$ cat src/rtl/common_pkg.sv
// Shared types for the execute stage: ALU opcodes and the divider FSM state.
// Also small opcode classification helpers used by the divider.
package common_pkg;

  typedef enum logic [3:0] {
    ALU_ADD,
    ALU_SUB,
    ALU_AND,
    ALU_OR,
    ALU_XOR,
    ALU_SLL,
    ALU_SRL,
    ALU_SRA,
    ALU_SLT,
    ALU_SLTU,
    ALU_DIV,
    ALU_DIVU,
    ALU_REM,
    ALU_REMU
  } alu_op_t;

  typedef enum logic [1:0] {
    IDLE,
    BUSY,
    DONE
  } div_state_t;

  function automatic logic is_div_op(alu_op_t op);
    return (op == ALU_DIV) || (op == ALU_DIVU) ||
           (op == ALU_REM) || (op == ALU_REMU);
  endfunction

  function automatic logic is_signed_op(alu_op_t op);
    return (op == ALU_DIV) || (op == ALU_REM);
  endfunction

  function automatic logic is_rem_op(alu_op_t op);
    return (op == ALU_REM) || (op == ALU_REMU);
  endfunction

endpackage

$ cat src/rtl/div_sequencer_if.sv
// Execute-stage <-> divider bundle: request side from the decoder,
// result side back to write-back.
interface div_sequencer_if #(
  parameter int WIDTH = 32
);
  import common_pkg::*;

  logic             start;
  alu_op_t          alu_op;
  logic [WIDTH-1:0] operand_a;
  logic [WIDTH-1:0] operand_b;
  logic [4:0]       write_back_id;
  logic             flush;
  logic             stall;
  logic             result_valid;
  logic [WIDTH-1:0] result;
  logic [4:0]       result_id;

  modport master (
    output start,
    output alu_op,
    output operand_a,
    output operand_b,
    output write_back_id,
    output flush,
    input  stall,
    input  result_valid,
    input  result,
    input  result_id
  );

  modport slave (
    input  start,
    input  alu_op,
    input  operand_a,
    input  operand_b,
    input  write_back_id,
    input  flush,
    output stall,
    output result_valid,
    output result,
    output result_id
  );

endinterface

$ cat src/rtl/div_sequencer.sv
// Multi-cycle restoring divider for DIV/DIVU/REM/REMU, one quotient bit
// per cycle on magnitudes, with sign fixup folded into the final write.
module div_sequencer
  import common_pkg::*;
#(
  parameter int WIDTH = 32
) (
  input  logic            clk,
  input  logic            reset,
  div_sequencer_if.slave  bus
);

  localparam int CW = $clog2(WIDTH) + 1;
  localparam logic [WIDTH-1:0] MIN_NEG = {1'b1, {(WIDTH-1){1'b0}}};

  div_state_t       state;
  div_state_t       state_nxt;
  logic [CW-1:0]    cnt;
  logic [WIDTH-1:0] quo;
  logic [WIDTH-1:0] rem;
  logic [WIDTH-1:0] dvsr;
  logic             neg_q;
  logic             neg_r;
  logic             rem_sel;
  logic [4:0]       id_q;
  logic [WIDTH-1:0] result_q;
  logic [4:0]       result_id_q;

  logic             op_ok;
  logic             sgn;
  logic             rem_op;
  logic             a_neg;
  logic             b_neg;
  logic [WIDTH-1:0] a_mag;
  logic [WIDTH-1:0] b_mag;
  logic             div_zero;
  logic             ovf;
  logic             special;
  logic             accept;
  logic [WIDTH-1:0] special_res;

  logic [WIDTH:0]   trial;
  logic             fits;
  logic [WIDTH-1:0] rem_nxt;
  logic [WIDTH-1:0] quo_nxt;
  logic             last;
  logic [WIDTH-1:0] mag;
  logic [WIDTH-1:0] final_res;

  assign op_ok    = is_div_op(bus.alu_op);
  assign sgn      = is_signed_op(bus.alu_op);
  assign rem_op   = is_rem_op(bus.alu_op);
  assign a_neg    = sgn & bus.operand_a[WIDTH-1];
  assign b_neg    = sgn & bus.operand_b[WIDTH-1];
  assign a_mag    = a_neg ? -bus.operand_a : bus.operand_a;
  assign b_mag    = b_neg ? -bus.operand_b : bus.operand_b;
  assign div_zero = (bus.operand_b == '0);
  assign ovf      = sgn & (bus.operand_a == MIN_NEG)
                  & (&bus.operand_b);
  assign special  = div_zero | ovf;
  assign accept   = (state == IDLE) & bus.start & op_ok;

  // Results that bypass the iteration entirely
  always_comb begin
    special_res = '0;
    unique case (1'b1)
      div_zero & rem_op:  special_res = bus.operand_a;
      div_zero & ~rem_op: special_res = '1;
      ~div_zero & rem_op: special_res = '0;
      default:            special_res = bus.operand_a;
    endcase
  end

  // One restoring step: shift in next dividend bit, subtract if it fits
  assign trial   = {rem, quo[WIDTH-1]} - {1'b0, dvsr};
  assign fits    = ~trial[WIDTH];
  assign rem_nxt = fits ? trial[WIDTH-1:0]
                        : {rem[WIDTH-2:0], quo[WIDTH-1]};
  assign quo_nxt = {quo[WIDTH-2:0], fits};
  assign last    = (cnt == CW'(WIDTH - 1));
  assign mag     = rem_sel ? rem_nxt : quo_nxt;
  assign final_res = (rem_sel ? neg_r : neg_q) ? -mag : mag;

  always_ff @(posedge clk or posedge reset) begin
    if (reset) begin
      state <= IDLE;
    end else begin
      state <= state_nxt;
    end
  end

  always_comb begin
    state_nxt = state;
    unique case (state)
      IDLE: begin
        if (accept) state_nxt = special ? DONE : BUSY;
      end
      BUSY: begin
        if (last) state_nxt = DONE;
      end
      DONE:    state_nxt = IDLE;
      default: state_nxt = IDLE;
    endcase
    if (bus.flush) state_nxt = IDLE;
  end

  always_comb begin
    bus.stall        = accept | (state == BUSY);
    bus.result_valid = (state == DONE) & ~bus.flush;
    bus.result       = result_q;
    bus.result_id    = result_id_q;
  end

  always_ff @(posedge clk or posedge reset) begin
    if (reset) begin
      cnt         <= '0;
      quo         <= '0;
      rem         <= '0;
      dvsr        <= '0;
      neg_q       <= 1'b0;
      neg_r       <= 1'b0;
      rem_sel     <= 1'b0;
      id_q        <= '0;
      result_q    <= '0;
      result_id_q <= '0;
    end else begin
      if (accept) begin
        cnt     <= '0;
        quo     <= a_mag;
        rem     <= '0;
        dvsr    <= b_mag;
        neg_q   <= a_neg ^ b_neg;
        neg_r   <= a_neg;
        rem_sel <= rem_op;
        id_q    <= bus.write_back_id;
      end else if (state == BUSY) begin
        cnt <= cnt + 1'b1;
        quo <= quo_nxt;
        rem <= rem_nxt;
      end
      // A flushed operation never reaches the result registers
      if (!bus.flush) begin
        if (accept && special) begin
          result_q    <= special_res;
          result_id_q <= bus.write_back_id;
        end else if (state == BUSY && last) begin
          result_q    <= final_res;
          result_id_q <= id_q;
        end
      end
    end
  end

endmodule

$ cat src/flat_wrapper.sv
// flat-port wrapper written by rule: the top's interface ports become plain ports
module div_sequencer_flat import common_pkg::*;
#(
  parameter int WIDTH = 32
)
  (clk, reset, bus_start, bus_alu_op, bus_operand_a, bus_operand_b, bus_write_back_id, bus_flush, bus_stall, bus_result_valid, bus_result, bus_result_id);
  div_sequencer_if #(.WIDTH(WIDTH)) bus_i ();
  input  logic clk;
  input  logic reset;
  input wire logic [$bits(bus_i.start)-1:0] bus_start;
  input wire logic [$bits(bus_i.alu_op)-1:0] bus_alu_op;
  input wire logic [$bits(bus_i.operand_a)-1:0] bus_operand_a;
  input wire logic [$bits(bus_i.operand_b)-1:0] bus_operand_b;
  input wire logic [$bits(bus_i.write_back_id)-1:0] bus_write_back_id;
  input wire logic [$bits(bus_i.flush)-1:0] bus_flush;
  output wire logic [$bits(bus_i.stall)-1:0] bus_stall;
  output wire logic [$bits(bus_i.result_valid)-1:0] bus_result_valid;
  output wire logic [$bits(bus_i.result)-1:0] bus_result;
  output wire logic [$bits(bus_i.result_id)-1:0] bus_result_id;
  assign bus_i.start = bus_start;
  assign bus_i.alu_op = bus_alu_op;
  assign bus_i.operand_a = bus_operand_a;
  assign bus_i.operand_b = bus_operand_b;
  assign bus_i.write_back_id = bus_write_back_id;
  assign bus_i.flush = bus_flush;
  assign bus_stall = bus_i.stall;
  assign bus_result_valid = bus_i.result_valid;
  assign bus_result = bus_i.result;
  assign bus_result_id = bus_i.result_id;
  div_sequencer #(.WIDTH(WIDTH)) u_core (.clk(clk), .reset(reset), .bus(bus_i));
endmodule
$ cat config.mk
export PLATFORM = asap7
export DESIGN_NAME = div_sequencer_flat
export DESIGN_NICKNAME = d
export VERILOG_FILES = /design/src/rtl/common_pkg.sv /design/src/rtl/div_sequencer_if.sv /design/src/rtl/div_sequencer.sv /design/src/flat_wrapper.sv
export SDC_FILE = /design/constraint.sdc
export NUM_CORES = 1
export LEC_CHECK = 0
export BUFFER_PORTS_ARGS = -buffer_cell BUFx2_ASAP7_75t_R
export CORE_MARGIN = 1
export CORE_UTILIZATION = 56
export CORNER = BC
export CTS_CLUSTER_SIZE = 28
export DETAILED_ROUTE_END_ITERATION = 8
export PLACE_DENSITY = 0.88
export SYNTH_ARGS = -nofsm -noshare
export SYNTH_HDL_FRONTEND = slang
export SYNTH_SLANG_ARGS = --single-unit
$ cat constraint.sdc
# times in ps, capacitances in fF
create_clock -name clk -period 494 [get_ports clk]
set_clock_uncertainty 20 [all_clocks]
set_input_delay 49.4 -clock clk [delete_from_list [all_inputs] [get_ports clk]]
set_output_delay 49.4 -clock clk [all_outputs]
set_load 2 [all_outputs]
; Word-level counts from Yosys, hierarchy flattened
; Cells that the tools add are included.
[word_totals]
regBits = 149
in_bits = 77
output_inout_bits = 39
elab_cells = 78
[op_classes]
addsub = 5
n_eq_ne = 10
muxes = 22
bitwise_logic = 16
n_reduce_logical = 14
[op_table]
columns = operator, count
row1 = 32-bit two-way mux, 11
row2 = 32-bit negator, 3
row3 = 32-bit case mux with 2 select lines, 1
row4 = 33-bit by 32-bit subtractor with 33-bit output, 1
row5 = "32-bit == test, second input constant", 1
row6 = 32-bit zero test, 1
row7 = 32-bit AND reduction, 1
row8 = "4-bit == test, second input constant", 4
row9 = 6-bit two-way mux, 2
row10 = 5-bit two-way mux, 2
row11 = 1-bit AND, 9
row12 = 2-bit two-way mux, 4
row13 = "6-bit by 1-bit adder with 6-bit output, second input constant", 1
row14 = "6-bit by 5-bit == test with 1-bit output, second input constant", 1
row15 = "3-bit by 2-bit != test with 1-bit output, second input constant", 2
row16 = 1-bit logical OR, 5
row17 = 1-bit inverter, 4
row18 = 2-bit case mux with 2 select lines, 1
row19 = 2-bit AND reduction, 2
row20 = 2-bit nonzero test, 2
row21 = "2-bit by 1-bit == test with 1-bit output, second input constant", 1
row22 = "2-bit == test, second input constant", 1
row23 = 1-bit logical AND, 2
row24 = 2-bit zero test, 1
row25 = 3 further kinds, 4

; Logic depth before layout (Yosys ltp)
; Gate-level depths: netlist of run 1.
[depth]
ltp_word = 9
ltp_mapped = 19
ltp_nobuf = 16

; Worst setup path before layout of run 1
; No wires, ideal clock.
[synth_path]
path_type = register to register
start = register u_core.dvsr[0]
end = register u_core.result_q[31], in the netlist u_core.bus.result[31]
setup_ps = 14.6
arrival_time_ps = 475.9
t_required_ps = 459.4
path_slack_ps = -16.5
stages_incl_launch_ff = 20
path_buffers = 3
period_less_slack_ps = 510.5
cell_sequence = DFFASRHQNx1 INVx1 AND2x2 FAx1 MAJx2 OA211x2 OA211x2 OR3x1 BUFx6f AOI211x1 XNOR2x2 BUFx6f BUFx6f NAND3x1 AND4x1 AND5x2 AND5x1 OA21x2 XOR2x1 OA21x2
[synth_between]
elab_chain_cells = 7
word_cells_on_any_way = 8
classes_between = add/sub (2) / mux (5) / bitwise (1)
[synth_lines]
columns = item, line
row1 = from (decl), div_sequencer.sv:21  ; logic [WIDTH-1:0] dvsr;
row2 = from (signal assigned), div_sequencer.sv:131  ; dvsr <= b_mag;
row3 = 33-bit by 32-bit subtractor with 33-bit output *, div_sequencer.sv:75  ; assign trial = {rem, quo[WIDTH-1]} - {1'b0, dvsr};
row4 = 32-bit two-way mux or 1-bit inverter (tied branches), "div_sequencer.sv:77, div_sequencer.sv:76"
row5 = 32-bit two-way mux *, div_sequencer.sv:81  ; assign mag = rem_sel ? rem_nxt : quo_nxt;
row6 = 32-bit negator, div_sequencer.sv:82  ; assign final_res = (rem_sel ? neg_r : neg_q) ? -mag : mag;
row7 = 32-bit two-way mux *, div_sequencer.sv:82
row8 = 32-bit two-way mux *, div_sequencer.sv:146  ; end else if (state == BUSY && last) begin
row9 = 32-bit two-way mux *, div_sequencer.sv:143  ; if (accept && special) begin
row10 = to (signal assigned), div_sequencer.sv:144  ; result_q <= special_res;
row11 = to (signal assigned), div_sequencer.sv:147  ; result_q <= final_res;
row12 = to (decl), div_sequencer.sv:26  ; logic [WIDTH-1:0] result_q;
; Mark *: on every way between the ends. The rest lies on a longest branch, timed or not. The select of a mux whose other input is x is not followed.
; A chain may end at the register's enable or synchronous reset.

; Worst setup path in the final report of run 1
; Same ends and word-level chain as after synthesis.

==> results of run 1 <==
[final timing paths]
path | from | to | slack (ps) | depth (start not counted)
worst max-delay path | u_core.dvsr[0] | u_core.bus.result[31] | 7 | 17
worst min-delay path | bus_operand_b[17] | u_core.dvsr[17] | 3 | 5
worst max register to register | u_core.dvsr[0] | u_core.bus.result[31] | 7 | 17
worst min register to register | u_core.cnt[2] | u_core.cnt[2] | 21 | 1
max in group asynchronous | reset | u_core.quo[29] | 333 | 5
min in group asynchronous | reset | u_core.quo[9] | 8 | 4
[worst max-delay path: cells and delay by family (launching register included)]
family / cells / cell delay [ps]
fa+ha+maj: 2 / 46
simple gates: 5 / 134
buf+inv: 2 / 43
compound gates: 6 / 129
flops: 1 / 43
xor+xnor: 2 / 51
[through the flow]
| step | hold slack [ps] | util | setup WS (ps) | std cells |
|---|---|---|---|---|
| 4_1_cts | 0.1073 | 0.6462 | 0.1429 | 1997 |
| 5_1_grt | 0.2991 | 0.6531 | -1.186 | 2020 |
| 2_1_floorplan | 19.03 | - | -13.35 | 1671 |
| 6_report | 2.544 | 0.6531 | 7.295 | 2020 |
| 3_5_place_dp | 20.59 | 0.6164 | 3.800 | 1910 |
| 3_3_place_gp | 19.93 | 0.6164 | 9.470 | 1910 |
[area by class of cell]
class / count / area, um^2 / area share
multi-input combinational: 1151 / 133.2 / 0.5692
inverter: 137 / 6.051 / 0.02586
tie: 149 / 6.517 / 0.02786
clock inverter: 14 / 3.222 / 0.01377
clock buffer: 18 / 3.441 / 0.01471
tap: 140 / 4.082 / 0.01745
timing repair buffer: 262 / 20.98 / 0.08968
sequential: 149 / 56.48 / 0.2414
[sequential cells by signal (all words and copies together) (netlist names)]
| signal | count |
|---|---|
| u_core.bus.result | 32 |
| u_core.dvsr | 32 |
| u_core.quo | 32 |
| u_core.rem | 32 |
| u_core.cnt | 6 |
| u_core.bus.result_id | 5 |
| u_core.id_q | 5 |
| u_core.state | 2 |
| u_core.neg_q | 1 |
| u_core.neg_r | 1 |
| u_core.rem_sel | 1 |
[kinds of logic after synthesis]
kind of cell / synth area share
compound gates: 0.2881
other cells: 0.0002166
simple gates: 0.2439
fa+ha+maj: 0.005560
buf+inv: 0.06434
flops: 0.2798
xor+xnor: 0.1182
[power groups by stage]
stage	combinational, mW	sequential, mW	clock, mW
4_1_cts	1.66	0.628	0.444
2_1_floorplan	1.43	0.618	0
6_report	1.75	0.634	0.445
3_5_place_dp	1.64	0.635	0
3_3_place_gp	1.62	0.634	0
5_1_grt	1.79	0.637	0.460
[layer usage]
layer / vias up / part of all wire / GRT usage
M7: - / 0.00037 / 0
M2: 9122 / 0.30 / 0.3351
M3: 1875 / 0.49 / 0.2990
M6: 2 / 0.0015 / 0
M4: 194 / 0.17 / 0.04191
M1: 6036 / - / -
M5: 14 / 0.034 / 0.03492
[Yosys cell counts (25+ instances only)]
cell type,count
DFFASRHQNx1,149
AND4x1,41
NOR2x1,25
XOR2x2,42
AND3x1,67
AO221x1,35
AND2x2,106
OA21x2,141
INVx1,136
XNOR2x2,97
OA211x2,52
NAND2x1,72
OR3x1,57
BUFx2,70
OAI21x1,28
OR2x2,83
OA222x2,30
AO21x1,73
[cells in the final DEF, fill, tap and decap left out, types with 28 or more instances in the layout]
cell | Yosys | routed
OR3x1 | 57 | 57
AO221x1 | 35 | 35
AO21x1 | 73 | 73
NAND2x1 | 72 | 72
DFFASRHQNx1 | 149 | 149
BUFx3 | 12 | 79
AND3x1 | 67 | 67
AND2x2 | 106 | 106
BUFx2 | 70 | 174
INVx1 | 136 | 135
AND4x1 | 41 | 40
OA222x2 | 30 | 30
OR2x2 | 83 | 83
XOR2x2 | 42 | 42
OAI21x1 | 28 | 28
XNOR2x2 | 97 | 97
TIEHIx1 | 1 | 149
OA21x2 | 141 | 141
OA211x2 | 52 | 52
[timing repair]
| item | in CTS | in global routing |
|---|---|---|
| setup buffers | 0 | 17 |
| hold buffers | 55 | 3 |
| setup endpoints to repair | 0 | 24 |
| hold endpoints to repair | 85 | 3 |
| resized for setup | 0 | 5 |
==> impl_results.md, run 1 <==
- Rel. slew slack: 0.4132
- Seq pwr share: 0.224
- Post-synth top area share: 0.2798
- Drt drc: 0
- Sw Share: 0.4382
- Cell variety after synth: 51
- Dpl cell area: 220.8 um^2
- # setup viols final: 0
- Power Density: 12100 nW/um^2
- Wire per inst: 2.688 um
- CTS tree: built
- Main area contributors after synthesis: DFFASRHQNx1 (28%), XNOR2x2 (7.7%), OA21x2 (7.1%)
- Biggest cell delay along the critical path: 43 ps
- Clock Sinks: 149
- Total power: 2.830 mW
- Peak VDD IR: 3.879 mV
- Main synth FF type: DFFASRHQNx1
- Status: complete, no violations
- Post-route cell area: 234.0 um^2
- GPL Wtd Cong: between 0.6 and 0.7
- Hold Fails Final Rpt: 0
- Largest net degree at the start of global routing: between 80 and 90
- Core Area: 358.2 um^2
- Initial Utilization: 0.5636
- Die area: 440.5 um^2
- Nets: between 1500 and 2000
- ANT cells: 0
- DRT antenna net count: 0
- GRT overflow: 0
- Yosys reg bits: about 150
- Chip width: 20.99 um
- Reg clk slew, reported paths: 16 ps
- DP HPWL: just over 4 mm
- Max Slew Vio Count: 0
- Vias in the first global route: 15013
- Internal power: 1.590 mW
- Clk pwr share: 0.157
- M3 routed WL: 2.657 mm
- H-tree levels: 4
- Syn. warnings: 1
- Mapped Cells: 1523
- Area Overhead vs Synth: 15.87%
- Share of cells above drive strength 1: 0.4787
- Syn Area/Cell: 0.1326 um^2
- Post-synth top area cell: DFFASRHQNx1
- Max Cap Viol: 0
- CTS buffer count: 17
- M2 WL: 1.645 mm
- DR WL M4: 933 um
- CP endpoint kind: register
- Slew @ Worst Pin: roughly 190 ps
- Drt first pass iters: 5
- PortBufs: between 100 and 150
- CP arrival: between 500 and 600 ps
- Routed WL: between 5 and 6 mm
- Clk Tree Root Cell: BUFx4
- # IOs: approximately 120
- CP max-delay cell: DFFASRHQNx1
- Post-route minimum period: a little under 500 ps
- First-pass GRT wire length: 8.063 mm
- Vias: 17243
- Total GRT Usage: 0.1456
- Seq/Total Area, Yosys: 0.2798
- Setup CP Type: reg2reg
- Critical-path cell list: INVx1, AND2x2, FAx1, MAJx2, OA211x2, OA211x2, OR3x1, AOI211x1, XNOR2x2, BUFx3, AND3x1, OA31x2, AND5x2, AND5x1, OA21x2, XOR2x1, OA21x2
- Max Buffers Root-to-Sink: 2
- Drt initial violations: approximately 490
- Sw Pwr: 1.240 mW
- Total negative slack: 0 ps
- Max Freq: 2.055 GHz
- Async set or reset register ratio after synthesis: 1.000
- Unrepaired setup endpoints after global routing: true
- Hold crit path type: in2reg
- Startpoint Class: register
- P_leak: between 100 and 150 nW
- Filler Cell Count: 1635
- Fin crit share: 0.9852
- Cell area after synthesis: 201.9 um^2
- Rows: 70
- Critical-path maximum fanout: 18
- Power share of the combinational group: 0.619
- Die height: 20.99 um
- Req. time, crit path: 526 ps
- Via-to-Cell Ratio: 8.536
- Worst-Skew Late Latency: 68 ps
Power figures use the tool's default switching activity.
==> run 2, diff against run 1 <==
BUFFER_PORTS_ARGS = -buffer_cell BUFx4_ASAP7_75t_R   (was -buffer_cell BUFx2_ASAP7_75t_R)
CORE_MARGIN = 1.2   (was 1)
==> impl_results.md, run 2 (same netlist as run 1, synthesis figures left out) <==
- Initial Utilization: 0.5734 (was 0.5636)
- Total power: 2.790 mW (was 2.830 mW)
- H-tree levels: 4 (unchanged)
- Power Density: 12020 nW/um^2 (was 12100 nW/um^2)
- Clk pwr share: 0.155 (was 0.157)
- R2r setup slk: 8 ps (was 7 ps)
- Rows: 69 (was 70)
- Reg-to-reg startpoint: u_core.rem[20] (was u_core.dvsr[0])
- Area Overhead vs Synth: 14.96% (was 15.87%)
- Die area: 457.4 um^2 (was 440.5 um^2)
- Via-to-Cell Ratio: 8.593 (was 8.536)
- CTS buffer count: 17 (unchanged)
- Die height: 21.39 um (was 20.99 um)
- Max Slew Vio Count: 0 (unchanged)
- Vias in the first global route: 14702 (was 15013)
- Core Area: 352.1 um^2 (was 358.2 um^2)
- M4 usage: 0.04024 (was 0.04191)
- Power share of the combinational group: 0.619 (about the same)
- FF-to-FF path depth: 14 (was 17)
- Final core utilization: 0.6592 (was 0.6531)
- CP endpoint kind: register (unchanged)
- Nets: 1903 (was 1945)
- Most frequent cells in the layout: DFFASRHQNx1 (149), TIEHIx1 (149), OA21x2 (141) (was BUFx2 (174), DFFASRHQNx1 (149), TIEHIx1 (149))
- Total GRT Usage: 0.1356 (was 0.1456)
- Req. time, crit path: 525 ps (was 526 ps)
- GR peak layer: M2 (unchanged)
- Wire per inst: 2.716 um (was 2.688 um)
- # setup viols final: 0 (unchanged)
- Hold crit path type: in2async (was in2reg)
- GRT overflow: 0 (unchanged)
- Chip width: 21.39 um (was 20.99 um)
- Reg clk slew, reported paths: 14 ps (was 16 ps)
- Vias: 16963 (was 17243)
- DRT antenna net count: 0 (unchanged)
- Status: complete, but fails checks (was complete, no violations)
- Max Freq: 2.058 GHz (was 2.055 GHz)
- PortBufs: 115 (unchanged)
- Peak VDD IR: 4.041 mV (was 3.879 mV)
- Share of cells above drive strength 1: 0.4673 (was 0.4787)
- Drt first pass iters: 5 (unchanged)
- M2 Track Usage GR: 0.3127 (was 0.3351)
- # IOs: 116 (unchanged)
- Final setup margin: 8.191 ps (was 7.295 ps)
- Internal power: 1.603 mW (was 1.590 mW)
- P_leak: 148.8 nW (was 148.2 nW)
- Seq pwr share: 0.227 (was 0.224)
- First-pass GRT wire length: 7.952 mm (was 8.063 mm)
- Worst hold margin: -0.5458 ps (was 2.544 ps)
- Reg-to-reg endpoint: u_core.bus.result[15] (was u_core.bus.result[31])
- M3 Track Usage GR: 0.2772 (was 0.2990)
- Drt drc: 0 (unchanged)
- CTS tree: built (unchanged)
- Hold Fails Final Rpt: 2 (was 0)
- Drt initial violations: 542 (was 491)
- Clock Sinks: 149 (unchanged)
- Startpoint Class: register (unchanged)
- Routed WL: 5.362 mm (was 5.429 mm)
- Setup CP Type: reg2reg (unchanged)
- Slew @ Worst Pin: 236.1 ps (was 187.8 ps)
- Max Buffers Root-to-Sink: 2 (unchanged)
- Rel. slew slack: 0.2623 (was 0.4132)
- Max Cap Viol: 0 (unchanged)
- DP HPWL: 4.039 mm (was 4.119 mm)
- Post-route cell area: 232.1 um^2 (was 234.0 um^2)
- Clk Tree Root Cell: BUFx4 (unchanged)
- ANT cells: 0 (unchanged)
- Post-route minimum period: 485.8 ps (was 486.7 ps)
- Dpl cell area: 223.1 um^2 (was 220.8 um^2)
- Largest net degree at the start of global routing: 81 (was 86)
- CP arrival: 517 ps (was 518 ps)
- Fin crit share: 0.9834 (was 0.9852)
- Critical-path maximum fanout: 7 (was 18)
- GPL Wtd Cong: 0.6711 (was 0.6435)
- Worst slack at placement: -6.589 ps (was 3.800 ps)
- Worst-Skew Late Latency: 68 ps (about the same)
- Failing checks: hold timing
- Sw Pwr: 1.187 mW (was 1.240 mW)
- Sw Share: 0.4255 (was 0.4382)
- Crit path launch: u_core.rem[20] (was u_core.dvsr[0])
- Unrepaired setup endpoints after global routing: false (was true)
## run 2: changes by cell type in the layout (fill, tap and decap cells not counted), sizes merged
cell and change:
AO211 +1, BUF -39, CKINVDC -7, INV +2
XNOR2 -1
## run 2: per-layer routing
metal  wire length (um)  share of wire
M3                 2627           0.49
M6                    7         0.0013
M5                  164          0.031
M7                    0              0
M4                  870           0.16
M2                 1693           0.32
## run 2: repair_timing
item / CTS / global route
hold buffers: 19 / 12
setup buffers: 1 / 10
gates resized for setup: 1 / 5
pin swaps: 1 / 7
cloned: 0 / 3
endpoints found under the setup margin: 3 / 23
hold endpoints to repair: 14 / 12
## run 2: power groups by stage
stage,clock network [mW],registers (mW),logic (mW)
2_1_floorplan,0,0.618,1.43
3_3_place_gp,0,0.633,1.62
3_5_place_dp,0,0.635,1.64
4_1_cts,0.429,0.628,1.65
5_1_grt,0.444,0.638,1.77
6_report,0.432,0.633,1.73
## run 2: per-stage QoR
step | setup TNS (ps) | std cells
after global routing | 0 | 1974
after floorplan | -116.3 | 1671
after global placement | 0 | 1899
after detailed placement | -72.07 | 1899
after CTS | 0 | 1949
final | 0 | 1974
## run 2: worst max path at each step
stage | endpoint | slack, ps | cells after the start
floorplan | u_core.bus.result[31] | -13 | 19
global placement | u_core.bus.result[7] | 1 | 14
detailed placement | u_core.bus.result[7] | -7 | 14
CTS | u_core.bus.result[31] | 0.4 | 17
global route | u_core.bus.result[31] | 2 | 17
finish | u_core.bus.result[15] | 8 | 14
## run 2: cell type report
type,count,area [um^2]
Tap cell,138,4.024
Inverter,137,6.051
Fill cell,1669,120.0
Tie cell,149,6.517
Multi-Input combinational cell,1151,133.1
Clock buffer,21,3.980
Clock inverter,9,1.050
Timing Repair Buffer,220,20.88
Sequential cell,149,56.48
## run 2: critical path: stages, from the launching register on
cell         delay [ps]
DFFASRHQNx1          64
XNOR2x2              31
AND4x1               36
AND2x2               20
AND3x2               32
AOI211x1             28
XNOR2x2              34
BUFx3                17
AND3x1               22
OA31x2               28
AND4x2               40
AO31x2               26
XOR2x2               27
AO221x1              20
OA21x2               16
